This run uses the IHP SG13G2 PDK with a modified .lib file. The gates' delay, capacitance and power values were changed, so the results differ from those of the original IHP SG13G2. The other PDK files (.lef, .gds, wire RC) are unchanged.

`config.mk`:
```
export PLATFORM = ihp-sg13g2
export DESIGN_NAME = mux_rr_arbiter
export DESIGN_NICKNAME = d
export VERILOG_FILES = /design/src/rtl/mux_rr_arbiter.sv
export SDC_FILE = /design/constraint.sdc
export NUM_CORES = 1
export LEC_CHECK = 0
export BUFFER_PORTS_ARGS = -buffer_cell sg13g2_buf_4
export CORE_AREA = 20 20 91 129
export CTS_CLUSTER_SIZE = 5
export DETAILED_ROUTE_END_ITERATION = 10
export DIE_AREA = 0 0 111 149
export GPL_ROUTABILITY_DRIVEN = 0
export LIB_FILES = /design/modified/sg13g2_stdcell_typ_1p20V_25C.lib
export SLEW_MARGIN = 20
export SYNTH_ARGS = -nofsm -noshare
export SYNTH_HDL_FRONTEND = slang
export SYNTH_SLANG_ARGS = --single-unit
```
`constraint.sdc`:
```
create_clock -name clk -period 3.5 [get_ports clk]
set_clock_uncertainty 0.1 [all_clocks]
set_input_delay 0.35 -clock clk [delete_from_list [all_inputs] [get_ports clk]]
set_output_delay 0.35 -clock clk [all_outputs]
set_load 0.05 [all_outputs]
```
`src/rtl/mux_rr_arbiter.sv`:
```
// mux_rr_arbiter: round-robin arbiter and sequencer for a shared 8:1 mux.
// It grants one requester at a time, drives the mux select with that
// requester's index, and holds the grant until the owner releases it.
// Every grant is followed by a one-cycle bubble so the mux output can settle.
// All outputs come straight from flops.
// Optional feature: define ARB_TIMEOUT_EN to force a release after HOLD_MAX
// cycles of continuous grant. When it is set, timeout pulses for that cycle.
module mux_rr_arbiter #(
  parameter int N_REQ    = 8,
  parameter int HOLD_MAX = 16
) (
  input  logic             clk,
  input  logic             reset,
  input  logic [N_REQ-1:0] req,
  input  logic             done,
  output logic [N_REQ-1:0] grant,
  output logic [2:0]       sel,
  output logic             sel_valid,
  output logic             timeout
);

  typedef enum logic [1:0] {
    IDLE    = 2'd0,
    GRANT   = 2'd1,
    RELEASE = 2'd2
  } state_e;

  state_e           state_q, state_d;
  logic [2:0]       ptr_q, ptr_d;
  logic [N_REQ-1:0] grant_q, grant_d;
  logic [2:0]       sel_q, sel_d;
  logic             sel_valid_q, sel_valid_d;

  logic       win_found;
  logic [2:0] win_idx;
  logic [2:0] scan_idx;
  logic       rel_normal;
  logic       hold_hit;
  logic       grant_start;
  logic       rel_forced;

  // Rotating priority search: first set request at or above ptr, wrapping 7 -> 0.
  always_comb begin
    // NOTE: every variable written here gets a default first, so no path leaves it unassigned and no latch is inferred.
    win_found = 1'b0;
    win_idx   = 3'd0;
    scan_idx  = 3'd0;
    for (int i = 0; i < N_REQ; i++) begin
      scan_idx = ptr_q + 3'(i);
      if (!win_found && req[scan_idx]) begin
        win_found = 1'b1;
        win_idx   = scan_idx;
      end
    end
  end

  // The owner gives up the mux when it signals done or drops its own request.
  assign rel_normal = done || !req[sel_q];

  // FSM next-state and registered-output computation.
  always_comb begin
    state_d     = state_q;
    ptr_d       = ptr_q;
    grant_d     = grant_q;
    sel_d       = sel_q;
    sel_valid_d = sel_valid_q;
    grant_start = 1'b0;
    rel_forced  = 1'b0;
    unique case (state_q)
      IDLE: begin
        if (win_found) begin
          grant_d     = {{(N_REQ-1){1'b0}}, 1'b1} << win_idx;
          sel_d       = win_idx;
          sel_valid_d = 1'b1;
          grant_start = 1'b1;
          state_d     = GRANT;
        end
      end
      GRANT: begin
        if (rel_normal || hold_hit) begin
          grant_d     = '0;
          sel_valid_d = 1'b0;
          ptr_d       = sel_q + 3'd1;
          // A normal release on the same edge wins, so no timeout is flagged.
          rel_forced  = !rel_normal;
          state_d     = RELEASE;
        end
      end
      RELEASE: begin
        state_d = IDLE;
      end
      default: begin
        state_d     = IDLE;
        grant_d     = '0;
        sel_valid_d = 1'b0;
      end
    endcase
  end

  // State and output registers; reset drops the grant without waiting for an edge.
  always_ff @(posedge clk or posedge reset) begin
    if (reset) begin
      state_q     <= IDLE;
      ptr_q       <= 3'd0;
      grant_q     <= '0;
      sel_q       <= 3'd0;
      sel_valid_q <= 1'b0;
    end else begin
      // NOTE: non-blocking assignments so every flop samples pre-edge values.
      state_q     <= state_d;
      ptr_q       <= ptr_d;
      grant_q     <= grant_d;
      sel_q       <= sel_d;
      sel_valid_q <= sel_valid_d;
    end
  end

`ifdef ARB_TIMEOUT_EN
  logic [7:0] hold_q, hold_d;
  logic       timeout_q, timeout_d;

  // The counter reaches HOLD_MAX on the edge that ends the HOLD_MAX-th granted cycle.
  assign hold_hit = (state_q == GRANT) && (hold_q + 8'd1 == 8'(HOLD_MAX));

  // Hold counter clears on grant entry and advances for each cycle the grant is held.
  always_comb begin
    hold_d    = hold_q;
    timeout_d = rel_forced;
    if (grant_start) begin
      hold_d = 8'd0;
    end else if (state_q == GRANT && state_d == GRANT) begin
      hold_d = hold_q + 8'd1;
    end
  end

  // Hold counter and timeout pulse registers.
  always_ff @(posedge clk or posedge reset) begin
    if (reset) begin
      hold_q    <= 8'd0;
      timeout_q <= 1'b0;
    end else begin
      hold_q    <= hold_d;
      timeout_q <= timeout_d;
    end
  end

  assign timeout = timeout_q;
`else
  assign hold_hit = 1'b0;
  assign timeout  = 1'b0;
`endif

  assign grant     = grant_q;
  assign sel       = sel_q;
  assign sel_valid = sel_valid_q;

endmodule

```
`ihp-sg13g2_excerpts/config.mk`:
```
# Some lines of ihp-sg13g2/config.mk
# A value set with ?= is a default, which the design's own settings replace.
export DONT_USE_CELLS += \
sg13g2_lgcp_1 \
sg13g2_sighold \
sg13g2_slgcp_1 \
sg13g2_dfrbp_2
export IO_PLACER_V ?= Metal2
export IO_PLACER_H ?= Metal3
export MIN_ROUTING_LAYER    ?= Metal2
export MAX_ROUTING_LAYER    ?= Metal5
```
`ihp-sg13g2_excerpts/tech.lef`:
```
# Some lines of ihp-sg13g2/lef/sg13g2_tech.lef
LAYER Metal1
  TYPE ROUTING ;
  DIRECTION HORIZONTAL ;
  PITCH 0.42 ;
  WIDTH 0.16 ;
END Metal1
LAYER Metal2
  TYPE ROUTING ;
  DIRECTION VERTICAL ;
  PITCH 0.48 ;
  WIDTH 0.20 ;
END Metal2
LAYER Metal3
  TYPE ROUTING ;
  DIRECTION HORIZONTAL ;
  PITCH 0.42 ;
  WIDTH 0.20 ;
END Metal3
LAYER Metal4
  TYPE ROUTING ;
  DIRECTION VERTICAL ;
  PITCH 0.48 ;
  WIDTH 0.20 ;
END Metal4
LAYER Metal5
  TYPE ROUTING ;
  DIRECTION HORIZONTAL ;
  PITCH 0.42 ;
  WIDTH 0.20 ;
END Metal5
# Some lines of ihp-sg13g2/lef/sg13g2_stdcell.lef
SITE CoreSite
  CLASS CORE ;
  SIZE 0.48 BY 3.78 ;
END CoreSite
```
`ihp-sg13g2_excerpts/setRC.tcl`:
```
# Some lines of ihp-sg13g2/setRC.tcl
# Resistance in kohm and capacitance in pF, per um of wire. Final timing uses extracted values instead.
set_layer_rc -layer Metal2 -resistance 2.53519E-03 -capacitance 1.69121E-04
set_layer_rc -layer Metal3 -resistance 1.54329E-03 -capacitance 1.82832E-04
set_layer_rc -layer Metal4 -resistance 6.31424E-04 -capacitance 1.66454E-04
set_layer_rc -layer Metal5 -resistance 6.84051E-04 -capacitance 8.57431E-05
set_wire_rc -signal -resistance 2.07259E-03 -capacitance 1.73072E-04
set_wire_rc -clock -resistance 2.48603E-03 -capacitance 1.44812E-04
```
`ihp-sg13g2_excerpts/modified/cells.lib`:
```
/* Modified .lib (not the original IHP SG13G2 values) */
/* An excerpt, not the whole library; the values are the modified ones that the flow read. It holds,
   for a selection of cell families, the type with the most instances after synthesis of the first
   run. It also covers part of the worst setup path after synthesis of the first run. Delay tables
   are given for some arcs of that path, cut to the rows and columns near its slews and loads. Where
   several tables fit an arc's edges, the slowest sets its delay; tables that set no delay on this
   path are left out. Further tables are examples, with their first few index points only. Other
   cells, attributes and tables are omitted. */
/* /design/modified/sg13g2_stdcell_typ_1p20V_25C.lib (modified) */
library (sg13g2_stdcell_typ_1p20V_25C) {
  delay_model : table_lookup;
  capacitive_load_unit (1,pf);
  leakage_power_unit : "1pW";
  time_unit : "1ns";
  voltage_unit : "1V";
  input_threshold_pct_fall : 50;
  input_threshold_pct_rise : 50;
  nom_voltage : 1.2;
  output_threshold_pct_fall : 50;
  output_threshold_pct_rise : 50;
  slew_lower_threshold_pct_fall : 20;
  slew_lower_threshold_pct_rise : 20;
  slew_upper_threshold_pct_fall : 80;
  slew_upper_threshold_pct_rise : 80;
  power_lut_template (POWER_7x7ds1) {
    variable_1 : input_transition_time;
    variable_2 : total_output_net_capacitance;
  }
  lu_table_template (TIMING_DELAY_7x7ds1) {
    variable_1 : input_net_transition;
    variable_2 : total_output_net_capacitance;
  }
  power_lut_template (passive_POWER_7x1ds1) {
    variable_1 : input_transition_time;
  }
  cell (sg13g2_a21oi_1) {
    area : 9.072;
    cell_leakage_power : 92.7264;
    pin (Y) {
      direction : "output";
      function : "!((A1*A2)+B1)";
    }
    pin (A1) {
      direction : "input";
      capacitance : 0.00427977;
    }
    pin (A2) {
      direction : "input";
      capacitance : 0.00433028;
    }
    pin (B1) {
      direction : "input";
      capacitance : 0.00408717;
    }
  }
  cell (sg13g2_a221oi_1) {
    area : 14.5152;
    pin (Y) {
      direction : "output";
      function : "!((A1*A2)+(B1*B2)+C1)";
      timing () {
        related_pin : "B1";
        timing_sense : negative_unate;
        timing_type : combinational;
        when : "(A1 * !A2 * B2 * !C1)";
        cell_rise (TIMING_DELAY_7x7ds1) {
          index_1 ("0.0186, 0.0966, 0.174");
          index_2 ("0.001, 0.0234, 0.039");
          values ( \
            "0.0734854, 0.228099, 0.334016", \
            "0.0940209, 0.250982, 0.357359", \
            "0.109021, 0.270976, 0.37762" \
          );
        }
      }
    }
    pin (A1) {
      direction : "input";
      capacitance : 0.0042125;
    }
    pin (A2) {
      direction : "input";
      capacitance : 0.00426351;
    }
    pin (B1) {
      direction : "input";
      capacitance : 0.00415283;
    }
    pin (B2) {
      direction : "input";
      capacitance : 0.00428924;
    }
    pin (C1) {
      direction : "input";
      capacitance : 0.00405538;
    }
  }
  cell (sg13g2_and2_1) {
    area : 9.072;
    cell_leakage_power : 71.5572;
    pin (X) {
      direction : "output";
      function : "(A*B)";
      timing () {
        related_pin : "A";
        timing_sense : positive_unate;
        timing_type : combinational;
        cell_rise (TIMING_DELAY_7x7ds1) {
          index_1 ("0.174, 0.3294, 0.6408");
          index_2 ("0.001, 0.0234, 0.039");
          values ( \
            "0.139945, 0.222528, 0.273836", \
            "0.174875, 0.260871, 0.311893", \
            "0.221452, 0.315944, 0.366842" \
          );
        }
      }
    }
    pin (A) {
      direction : "input";
      capacitance : 0.00358501;
    }
    pin (B) {
      direction : "input";
      capacitance : 0.00357593;
    }
  }
  cell (sg13g2_buf_2) {
    area : 9.072;
    cell_leakage_power : 148.867;
    pin (X) {
      direction : "output";
      function : "A";
    }
    pin (A) {
      direction : "input";
      capacitance : 0.00343123;
    }
  }
  cell (sg13g2_buf_8) {
    area : 23.5872;
    pin (X) {
      direction : "output";
      function : "A";
      timing () {
        related_pin : "A";
        timing_sense : positive_unate;
        timing_type : combinational;
        cell_rise (TIMING_DELAY_7x7ds1) {
          index_1 ("0.0186, 0.0966");
          index_2 ("0.001, 0.1872");
          values ( \
            "0.0676032, 0.15574", \
            "0.113351, 0.202911" \
          );
        }
      }
    }
    pin (A) {
      direction : "input";
      capacitance : 0.0112212;
    }
  }
  cell (sg13g2_dfrbpq_1) {
    area : 48.9888;
    cell_leakage_power : 439.044;
    pin (Q) {
      direction : "output";
      function : "IQ";
      timing () {
        related_pin : "CLK";
        timing_sense : non_unate;
        timing_type : rising_edge;
        cell_rise (TIMING_DELAY_7x7ds1) {
          index_1 ("0.0186, 0.0966, 0.174");
          index_2 ("0.001, 0.0234");
          values ( \
            "0.209458, 0.296885", \
            "0.259803, 0.348001", \
            "0.2942, 0.382235" \
          );
        }
      }
    }
    pin (CLK) {
      direction : "input";
      capacitance : 0.00362828;
      internal_power () {
        rise_power (passive_POWER_7x1ds1) {
          index_1 ("0.0186, 0.0966, 0.174");
          values ( \
            "0.0109363, 0.0105539, 0.01058" \
          );
        }
      }
    }
    pin (D) {
      direction : "input";
      capacitance : 0.0018597;
    }
    pin (RESET_B) {
      direction : "input";
      capacitance : 0.00666352;
    }
    ff (IQ,IQN) {
      clear : "RESET_B'";
      clocked_on : "CLK";
      next_state : "D";
    }
  }
  cell (sg13g2_inv_1) {
    area : 5.4432;
    cell_leakage_power : 31.5016;
    pin (Y) {
      direction : "output";
      function : "!(A)";
      timing () {
        related_pin : "A";
        timing_sense : negative_unate;
        timing_type : combinational;
        cell_rise (TIMING_DELAY_7x7ds1) {
          index_1 ("0.0186, 0.0966, 0.174");
          index_2 ("0.001, 0.0234, 0.039");
          values ( \
            "0.0240607, 0.0993294, 0.14992", \
            "0.0466051, 0.149033, 0.20164", \
            "0.0578674, 0.188405, 0.247147" \
          );
        }
      }
    }
    pin (A) {
      direction : "input";
      capacitance : 0.00309685;
    }
  }
  cell (sg13g2_mux4_1) {
    area : 38.1024;
    cell_leakage_power : 237.137;
    pin (X) {
      direction : "output";
      function : "(A0*(!S0*!S1))+(A1*(S0*!S1))+(A2*(!S0*S1))+(A3*(S0*S1))";
      timing () {
        related_pin : "S0";
        timing_sense : negative_unate;
        timing_type : combinational;
        when : "(A2 * !A3 * S1)";
        cell_fall (TIMING_DELAY_7x7ds1) {
          index_1 ("0.0186, 0.0966");
          index_2 ("0.001, 0.0234, 0.039");
          values ( \
            "0.196783, 0.278537, 0.319165", \
            "0.236772, 0.318383, 0.359121" \
          );
        }
      }
      internal_power () {
        related_pin : "S1";
        rise_power (POWER_7x7ds1) {
          index_1 ("0.0186, 0.0966");
          index_2 ("0.001, 0.0234");
          values ( \
            "0.00899813, 0.00936016", \
            "0.00935314, 0.00979165" \
          );
        }
      }
    }
    pin (A0) {
      direction : "input";
      capacitance : 0.00420142;
    }
    pin (A1) {
      direction : "input";
      capacitance : 0.00416721;
    }
    pin (A2) {
      direction : "input";
      capacitance : 0.00419939;
    }
    pin (A3) {
      direction : "input";
      capacitance : 0.00429264;
    }
    pin (S0) {
      direction : "input";
      capacitance : 0.0124557;
    }
    pin (S1) {
      direction : "input";
      capacitance : 0.00757726;
    }
  }
  cell (sg13g2_nand2_1) {
    area : 7.2576;
    cell_leakage_power : 47.9349;
    pin (Y) {
      direction : "output";
      function : "!(A*B)";
    }
    pin (A) {
      direction : "input";
      capacitance : 0.00421346;
    }
    pin (B) {
      direction : "input";
      capacitance : 0.00434806;
    }
  }
  cell (sg13g2_nand2b_1) {
    area : 9.072;
    pin (Y) {
      direction : "output";
      function : "!(!A_N*B)";
      timing () {
        related_pin : "A_N";
        timing_sense : positive_unate;
        timing_type : combinational;
        cell_fall (TIMING_DELAY_7x7ds1) {
          index_1 ("0.0186, 0.0966");
          index_2 ("0.001, 0.0234");
          values ( \
            "0.0519997, 0.131709", \
            "0.0787322, 0.158934" \
          );
        }
      }
    }
    pin (A_N) {
      direction : "input";
      capacitance : 0.00327358;
    }
    pin (B) {
      direction : "input";
      capacitance : 0.00441704;
    }
  }
  cell (sg13g2_nor2_1) {
    area : 7.2576;
    cell_leakage_power : 34.8279;
    pin (Y) {
      direction : "output";
      function : "!(A+B)";
      timing () {
        related_pin : "A";
        timing_sense : negative_unate;
        timing_type : combinational;
        cell_rise (TIMING_DELAY_7x7ds1) {
          index_1 ("0.0186, 0.0966");
          index_2 ("0.001, 0.0234");
          values ( \
            "0.0360752, 0.148709", \
            "0.0564251, 0.175474" \
          );
        }
      }
    }
    pin (A) {
      direction : "input";
      capacitance : 0.00450021;
    }
    pin (B) {
      direction : "input";
      capacitance : 0.00432021;
    }
  }
  cell (sg13g2_o21ai_1) {
    area : 9.072;
    cell_leakage_power : 96.2464;
    pin (Y) {
      direction : "output";
      function : "!((A1+A2)*B1)";
      timing () {
        related_pin : "A1";
        timing_sense : negative_unate;
        timing_type : combinational;
        cell_rise (TIMING_DELAY_7x7ds1) {
          index_1 ("0.0186, 0.0966, 0.174");
          index_2 ("0.0234, 0.039, 0.0648");
          values ( \
            "0.277297, 0.41042, 0.629942", \
            "0.31748, 0.450953, 0.670785", \
            "0.351869, 0.485831, 0.705923" \
          );
        }
      }
      internal_power () {
        related_pin : "B1";
        rise_power (POWER_7x7ds1) {
          index_1 ("0.0186, 0.0966");
          index_2 ("0.001, 0.0234");
          values ( \
            "0.00177792, 0.00231708", \
            "0.00161691, 0.00206929" \
          );
        }
      }
    }
    pin (A1) {
      direction : "input";
      capacitance : 0.00360756;
    }
    pin (A2) {
      direction : "input";
      capacitance : 0.00357444;
    }
    pin (B1) {
      direction : "input";
      capacitance : 0.0034343;
    }
  }
  cell (sg13g2_or3_1) {
    area : 12.7008;
    cell_leakage_power : 90.223;
    pin (X) {
      direction : "output";
      function : "(A+B+C)";
      timing () {
        related_pin : "A";
        timing_sense : positive_unate;
        timing_type : combinational;
        cell_rise (TIMING_DELAY_7x7ds1) {
          index_1 ("0.0186, 0.0966, 0.174");
          index_2 ("0.001, 0.0234, 0.039");
          values ( \
            "0.0671387, 0.137485, 0.182943", \
            "0.10966, 0.180416, 0.225833", \
            "0.138569, 0.210461, 0.255838" \
          );
        }
      }
    }
    pin (A) {
      direction : "input";
      capacitance : 0.00402106;
    }
    pin (B) {
      direction : "input";
      capacitance : 0.00391783;
    }
    pin (C) {
      direction : "input";
      capacitance : 0.00372477;
    }
  }
  cell (sg13g2_tielo) {
    area : 7.2576;
    cell_leakage_power : 26.0316;
    pin (L_LO) {
      direction : "output";
      function : "0";
    }
  }
  cell (sg13g2_xnor2_1) {
    area : 14.5152;
    cell_leakage_power : 89.5928;
    pin (Y) {
      direction : "output";
      function : "!(A^B)";
      timing () {
        related_pin : "A";
        timing_sense : non_unate;
        timing_type : combinational;
        cell_rise (TIMING_DELAY_7x7ds1) {
          index_1 ("0.0186, 0.0966, 0.174");
          index_2 ("0.001, 0.0234");
          values ( \
            "0.0663632, 0.227426", \
            "0.0999641, 0.266671", \
            "0.120838, 0.300568" \
          );
        }
      }
    }
    pin (A) {
      direction : "input";
      capacitance : 0.00803916;
    }
    pin (B) {
      direction : "input";
      capacitance : 0.00727628;
    }
  }
}
```
# results with the modified .lib
Use of the excerpt's cells after synthesis of the first run
instances and area
  cell                           count  area of all instances (sq um)
  o21ai_1                        26     235.9
  dfrbpq_1                       17     832.8
  nand2_1                        17     123.4
  nor2_1                         15     108.9
  mux4_1                         14     533.4
  inv_1                          10     54.4
  buf_2                          9      81.6
  a21oi_1                        8      72.6
  and2_1                         7      63.5
  nand2b_1                       6      54.4
  a221oi_1                       5      72.6
  or3_1                          3      38.1
  buf_8                          2      47.2
  xnor2_1                        2      29.0
  tielo                          1      7.3
  types not in the excerpt (18)  73     901.6
  all cells                      215    3256.7

Cell delays on the worst setup path before layout of the first run
No wires, ideal clock.

launch
  path kind = register -> register
  launch clock arrival = 0.0000 ns

arcs
  cell      timing arc  edge in and out  slew at the input (ns)  output load (pF)  cell delay (ns)  output arrival (ns)
  dfrbpq_1  CLK->Q      rise->rise       0.0000                  0.0227            0.2820           0.2820
  buf_16    A->X        rise->rise       0.1346                  0.1007            0.1524           0.4344
  buf_16    A->X        rise->rise       0.0524                  0.0822            0.1071           0.5415
  mux4_1    S0->X       rise->fall       0.0430                  0.0074            0.2325           0.7740
  nand2b_1  A_N->Y      fall->fall       0.0524                  0.0083            0.0897           0.8637
  a221oi_1  B1->Y       fall->rise       0.0562                  0.0211            0.2230           1.0866
  nand3_1   B->Y        rise->fall       0.2525                  0.0035            0.1059           1.1925
  o21ai_1   A1->Y       fall->rise       0.0694                  0.0256            0.3219           1.5144
  and2_1    A->X        rise->rise       0.3506                  0.0114            0.2183           1.7327
  buf_8     A->X        rise->rise       0.0789                  0.0403            0.1218           1.8545
  nand2_1   B->Y        rise->fall       0.0434                  0.0033            0.0440           1.8985
  o21ai_1   B1->Y       fall->rise       0.0635                  0.0018            0.0536           1.9522

end of the path
  arrival = 1.9522 ns
  data required time = 3.2145 ns
  slack = 1.2624 ns

# results with the modified .lib
==> results of run 1 <==
[cells by family (layout without fill, tap and decap cells)]
group	Yosys count	in the layout
AND/OR/NAND/NOR	90	90
AO/OA/AOI/OAI	48	48
buffers and inverters	32	61
multiplexers	24	24
flip-flops	17	17
XOR/XNOR	3	3
other	1	1
[path summary, 6_finish.rpt]
path / from / end / slack, ps / depth (start not counted)
max: ptr_q[1] / grant[3] / 590 / 10
max in group asynchronous: reset / grant[1] / 2130 / 4
min reg2reg: sel_valid / sel_valid / 280 / 1
min in group asynchronous: reset / state_q[0] / 460 / 2
min: done / state_q[0] / 280 / 3
max reg2reg: ptr_q[1] / grant[3] / 590 / 10
[sequential cells by signal (all words and copies together) (netlist names)]
register,cells
grant,8
sel,3
ptr_q,3
state_q,2
sel_valid,1
[power by group through the flow]
| stage | logic [mW] | clock network (mW) | registers [mW] |
|---|---|---|---|
| floorplan | 1.07 | 0 | 0.511 |
| global placement | 1.26 | 0 | 0.467 |
| detailed placement | 1.26 | 0 | 0.471 |
| CTS | 1.26 | 0.166 | 0.466 |
| global route | 1.35 | 0.173 | 0.475 |
| finish | 1.27 | 0.165 | 0.463 |
[layer usage]
layer / vias up / routed length [microns] / global-route usage (%)
Metal1: 861 / - / -
Metal2: 810 / 3620 / 16.1
Metal3: 56 / 2520 / 7.39
Metal4: 0 / 371 / 0.445
Metal5: - / 0 / 0
[cell usage in the layout (no fill, tap or decap), types with 2 or more instances in the layout]
| cell type | Yosys | layout |
|---|---|---|
| mux2_1 | 10 | 10 |
| or2_1 | 3 | 3 |
| a21o_1 | 5 | 5 |
| nand3b_1 | 3 | 3 |
| buf_4 | 2 | 27 |
| nand3_1 | 10 | 10 |
| nor2_1 | 15 | 15 |
| inv_1 | 10 | 10 |
| nand2b_1 | 6 | 6 |
| o21ai_1 | 26 | 26 |
| a21oi_1 | 8 | 8 |
| dfrbpq_1 | 17 | 17 |
| xnor2_1 | 2 | 2 |
| and2_1 | 7 | 7 |
| nor3_1 | 5 | 5 |
| nand2_1 | 17 | 17 |
| buf_1 | 6 | 18 |
| and3_1 | 2 | 2 |
| mux4_1 | 14 | 14 |
| a221oi_1 | 5 | 5 |
| and4_1 | 2 | 2 |
| nand4_1 | 8 | 8 |
| a22oi_1 | 4 | 4 |
| buf_2 | 9 | 5 |
| nor2b_1 | 7 | 7 |
| or3_1 | 3 | 3 |
[worst reg2reg max path, stage delays in order, from the launching register on]
cell      delay (ps)
dfrbpq_1         450
buf_1            370
buf_1            330
inv_1            290
mux4_1           260
nor2b_1          120
nand4_1          110
and4_1           190
nand4_1           80
nand4_1          250
o21ai_1          180
[final cells by class]
| type | instances | area, sq um | area share, % |
|---|---|---|---|
| Multi-Input combinational cell | 165 | 2060 | 58.4 |
| Timing Repair Buffer | 42 | 468 | 13.3 |
| Clock buffer | 8 | 99.8 | 2.82 |
| Sequential cell | 17 | 833 | 23.6 |
| Tie cell | 1 | 7.26 | 0.205 |
| Inverter | 11 | 61.7 | 1.75 |
==> summary.txt, run 1 <==
Die
  • Site Rows: 28
  • # IOs: 24
  • Tap cell count: 0
  • Chip Width: 111 microns
  • Die height: 149 microns
  • Die area: 16500 sq um
  • Core area: 7470 sq um
  • Starting density of the core: 43.6%

Run status
  • Status: finished clean

Power
  • Switching share of total power: 42.4%
  • Maximum vdd ir drop: 2.72 mV
  • Power Density: 537 nW/um^2
  • Internal power: 1.09 mW
  • Leakage: 129 nW
  • Gate power share: 66.9%
  • Overall power: 1.90 mW
  • Power share of the sequential group: 24.4%
  • Switching Power: 0.803 mW
  • Clock power share: 8.7%

Routing
  • Iter 0 DRT Violations: 121
  • ANT nets after route: 0
  • Final wirelength: 6510 microns
  • WL/cell: 26.7 microns
  • Drt drc: 0
  • Post-DR vias/cell: 7.08
  • DR pass1 iterations: 4
  • Vias: 1727

Clocking
  • CTS tree: built
  • TritonCTS Buffers: 5
  • CTS sink count: 17
  • CTS max path bufs: 2
  • Post-CTS Setup Inserts: 0
  • Clock latency at the later pin of the worst-skew pair: 250 ps
  • Hold_buf cts: 0
  • CTS H-Tree Depth: 2
  • Clk slew on worst S/H paths: 60 ps
  • Post-CTS Resized: 0
  • Root Driver: buf_4

STA
  • Period utilization: 83.2%
  • Period minus WS final: 2910 ps
  • F_max: 343 MHz
  • Relative max-transition margin: 82.1%
  • Worst-margin pin slew: 449 ps
  • Max-fanout violation count: 0
  • Worst setup margin: 588 ps
  • Slew Limit Fails: 0
  • Fin. Hold Viols: 0
  • Setup TNS: 0 ps
  • RSZ-0062 raised after global routing: false
  • Final setup viols: 0
  • Hold slack: 277 ps

GRT
  • Total track usage: 5.65%
  • Largest net degree at the start of global routing: 9
  • Grt total ovfl: 0
  • First-pass GRT wire length: 10300 microns
  • Vias in the first global route: 1649
  • Initial antenna violation count: 0

Synthesis
  • Sequential share of the synthesized area: 25.6%
  • List of most frequent post-synthesis cells: o21ai_1 (26), dfrbpq_1 (17), nand2_1 (17)
  • Post-synthesis cell area: 3260 sq um
  • Mapped Cells: 215
  • Xor/xnor cell area share of the yosys netlist: 1.34%
  • Top cell type by total area after synthesis: dfrbpq_1
  • Largest family of logic cells by synthesized area: simple AND/OR/NAND/NOR gates
  • Simple-gate share of the synthesized area: 25.1%
  • Post-synth top flop: dfrbpq_1
  • Most frequent cell after synthesis: o21ai_1
  • Synthesized flop and latch total: 17
  • Synth top area share: 25.6%
  • Synth cell types: 33
  • Compound-cell area share of the yosys netlist: 15.0%
  • Mux cell area share after synthesis: 22.0%
  • YS warnings: 1
  • Synth Net Count: 226
  • Ranking of synthesized cells by area: dfrbpq_1 (26%), mux4_1 (16%), o21ai_1 (7.2%)
  • Syn Area/Cell: 15.1 sq um

Critical path
  • Setup crit end kind: flip-flop
  • CP top delay family: buffers and inverters
  • Worst path slowest cell: dfrbpq_1
  • CP most frequent cell: nand4_1
  • Critical path peak fanout: 8
  • CP arrival: 2870 ps
  • Buf/Inv on CP: 3
  • Worst setup SP type: flip-flop
  • WS Path Type: reg2reg
  • Crit path cell chain: buf_1, buf_1, inv_1, mux4_1, nor2b_1, nand4_1, and4_1, nand4_1, nand4_1, o21ai_1
  • CP peak stage delay: 450 ps
  • Required time of the critical path: 3460 ps

Placed design
  • Placed Area: 3430 sq um
  • Placed instance count: 236
  • I/O Buffers: 22
  • Dpl ws: 644 ps
  • Detail Placement HPWL: 5340 microns

Finish
  • Filler cell count in the final layout: 470
  • Layout Utilization: 47.3%
  • N_diodes: 0
  • Area Growth Syn to Fin: 8.47%
  • Fraction of layout cells with a size suffix above 1: 13.9%
  • Final Cell Area: 3530 sq um
  • Final std cells w/o fill: 244
  • Final #Nets: 254

Min path
  • Worst min path class: in2reg

Run
  • Max-cap violations: 0
No activity file was read; power rests on OpenSTA's default activity.
==> inputs of run 2 (changes only) <==
- ABC_AREA: default -> 1
- CORE_AREA: 20 20 91 129 -> 20 20 85 120
- DIE_AREA: 0 0 111 149 -> 0 0 105 140
- clock period: 3.5 -> 2.7 ns (I/O delays scaled with it)
# results with the modified .lib
==> summary.txt, run 2 <==
Synthesis
  • Post-synthesis cell area: 2740 sq um (was 3260 sq um)
  • Synth Net Count: 251 (was 226)
  • Sequential share of the synthesized area: 30.4% (was 25.6%)
  • Synth cell types: 25 (was 33)
  • Synthesized flop and latch total: 17 (unchanged)
  • Ranking of synthesized cells by area: dfrbpq_1 (30%), nand2_1 (18%), nand3_1 (11%) (was dfrbpq_1 (26%), mux4_1 (16%), o21ai_1 (7.2%))
  • Top cell type by total area after synthesis: dfrbpq_1 (unchanged)
  • List of most frequent post-synthesis cells: nand2_1 (68), nand3_1 (33), a21oi_1 (24) (was o21ai_1 (26), dfrbpq_1 (17), nand2_1 (17))
  • Post-synth top flop: dfrbpq_1 (unchanged)
  • Mapped Cells: 240 (was 215)
  • Syn Area/Cell: 11.4 sq um (was 15.1 sq um)
  • Most frequent cell after synthesis: nand2_1 (was o21ai_1)
  • Synth top area share: 30.4% (was 25.6%)
  • YS warnings: 1 (unchanged)

Finish
  • Largest register FFs: 8 (unchanged)
  • Commonest non-fill, non-tap cell in the layout: nand2_1 (was buf_4)
  • Final #Nets: 282 (was 254)
  • Footprint of the multi-input gates: 1640 sq um (was 2060 sq um)
  • Seq. cell area: 833 sq um (unchanged)
  • Area Growth Syn to Fin: 13.2% (was 8.47%)
  • Most frequent cells in the layout: nand2_1 (68), nand3_1 (33), buf_4 (27) (was buf_4 (27), o21ai_1 (26), buf_1 (18))
  • N_diodes: 0 (unchanged)
  • Filler cell count in the final layout: 405 (was 470)
  • Fraction of layout cells with a size suffix above 1: 17.3% (was 13.9%)

Routing
  • ANT nets after route: 0 (unchanged)
  • Drt drc: 0 (unchanged)
  • Post-DR vias/cell: 5.80 (was 7.08)
  • Vias: 1578 (was 1727)
  • Final wirelength: 5680 microns (was 6510 microns)
  • DR pass1 iterations: 4 (unchanged)
  • WL/cell: 20.9 microns (was 26.7 microns)
  • Iter 0 DRT Violations: 58 (was 121)

STA
  • Period utilization: 85.2% (was 83.2%)
  • F_max: 435 MHz (was 343 MHz)
  • Period minus WS final: 2300 ps (was 2910 ps)
  • RSZ-0062 raised after global routing: false (unchanged)
  • Max-fanout violation count: 0 (unchanged)
  • Fin. Hold Viols: 0 (unchanged)
  • Final setup viols: 0 (unchanged)
  • Relative max-transition margin: 87.1% (was 82.1%)
  • Worst-margin pin slew: 323 ps (was 449 ps)
  • Slew Limit Fails: 0 (unchanged)
  • Setup TNS: 0 ps (unchanged)

Clocking
  • Hold_buf cts: 0 (unchanged)
  • CTS max path bufs: 2 (unchanged)
  • CTS tree: built (unchanged)
  • CTS sink count: 17 (unchanged)
  • Clk slew on worst S/H paths: 60 ps (about the same)
  • Post-CTS Setup Inserts: 0 (unchanged)
  • TritonCTS Buffers: 5 (unchanged)
  • Root Driver: buf_4 (unchanged)
  • CTS H-Tree Depth: 2 (unchanged)
  • Post-CTS Resized: 0 (unchanged)
  • Clock latency at the later pin of the worst-skew pair: 250 ps (about the same)

GRT
  • First-pass GRT wire length: 9370 microns (was 10300 microns)
  • Vias in the first global route: 1591 (was 1649)
  • Largest net degree at the start of global routing: 9 (unchanged)
  • Initial antenna violation count: 0 (unchanged)
  • Grt total ovfl: 0 (unchanged)
  • Total track usage: 5.85% (was 5.65%)

Critical path
  • Worst reg2reg path depth: 15 (was 10)
  • Reg2reg setup slack: 400 ps (was 590 ps)
  • Required time of the critical path: 2690 ps (was 3460 ps)
  • Worst setup SP type: flip-flop (unchanged)
  • Setup crit end kind: flip-flop (unchanged)
  • WS Path Type: reg2reg (unchanged)
  • CP arrival: 2290 ps (was 2870 ps)
  • Worst R2R End: grant[6] (was grant[3])
  • Worst r2r src: ptr_q[1] (unchanged)
  • Critical path peak fanout: 8 (unchanged)

Die
  • Site Rows: 25 (was 28)
  • Core area: 6120 sq um (was 7470 sq um)
  • Die height: 140 microns (was 149 microns)
  • Starting density of the core: 44.7% (was 43.6%)
  • Die area: 14700 sq um (was 16500 sq um)
  • Chip Width: 105 microns (was 111 microns)
  • Tap cell count: 0 (unchanged)
  • # IOs: 24 (unchanged)

Min path
  • Worst min path class: reg2reg (was in2reg)
  • WHS Endpoint: grant[4] (was state_q[0])
  • Hold path depth: 2 (was 3)
  • Hold Path Origin: grant[4] (was done)

Run
  • Max-cap violations: 0 (unchanged)

Placed design
  • Detail Placement HPWL: 4710 microns (was 5340 microns)
  • I/O Buffers: 22 (unchanged)

Run status
  • Status: finished clean (unchanged)
run 2: cell types whose count changed after synthesis, moves of 7 or more:
cell	before	now
buf_2	9	0
and2_1	7	0
nand2_1	17	68
mux4_1	14	0
o21ai_1	26	4
inv_1	10	23
mux2_1	10	0
a21oi_1	8	24
nor2_1	15	23
nand3_1	10	33
run 2: cells by family (layout without fill, tap and decap cells):
| kind of cell | Yosys count | after routing | share of synthesized area, % |
|---|---|---|---|
| and+or+nand+nor | 158 | 158 | 48.2 |
| AOI/OAI and AO/OA | 31 | 31 | 10.7 |
| buffers and inverters | 31 | 63 | 9.40 |
| DFF | 17 | 17 | 30.4 |
| xor gates and xnor gates | 2 | 2 | 1.06 |
| other | 1 | 1 | 0.265 |
run 2: through the flow:
step                hold WS [ps]  cells  cell area [sq um]  utilization (%)  setup slack, ps
finish                       283    272               3100             50.7              399
global route                 292    272               3100             50.7              215
CTS                          284    272               3100             50.7              403
detailed placement           263    264               3000             49.0              444
global placement             262    264               3000             49.0              433
floorplan                    284    240               2740                -              869
run 2: per-layer routing:
| layer | vias to the layer above | global-route usage [%] | wire (microns) |
|---|---|---|---|
| Metal5 | - | 0 | 0 |
| Metal4 | 0 | 0.398 | 187 |
| Metal3 | 34 | 8.24 | 2210 |
| Metal2 | 701 | 15.7 | 3290 |
| Metal1 | 843 | - | - |
run 2: layout make-up:
| cell class | count | share of cell area, % |
|---|---|---|
| multi-input cells | 191 | 52.9 |
| repair buffers | 28 | 11.7 |
| flip-flops and latches | 17 | 26.8 |
| clock buffers | 8 | 3.22 |
| tie cells | 1 | 0.234 |
| inverters | 27 | 5.09 |
run 2: how the worst max path moves through the flow:
stage | start | to | slack, ps | cells after the start
final | ptr_q[1] | grant[6] | 400 | 15
after global routing | ptr_q[1] | grant[0] | 220 | 15
after CTS | ptr_q[1] | grant[3] | 400 | 15
after detailed placement | ptr_q[1] | grant[1] | 440 | 15
after global placement | ptr_q[1] | grant[3] | 430 | 15
after floorplan | ptr_q[1] | grant[0] | 870 | 15
run 2: critical path, cell delays in order (launching register included):
cell and delay (ps):
dfrbpq_1 350, buf_1 320, nor2_2 100, nor2b_2 170, nand2_2 80, nand3_1 70, nand2_2 70, nor3_2 150
nand4_1 140, nor2_2 100, nand2b_2 60, nand2_2 60, inv_4 70, nor2b_2 160, nand2_1 80, nand2_1 40
Power of run 2 is left out: the tool's default activity adds up to more than one toggle a clock period on the data nets, which glitch-free logic cannot reach.
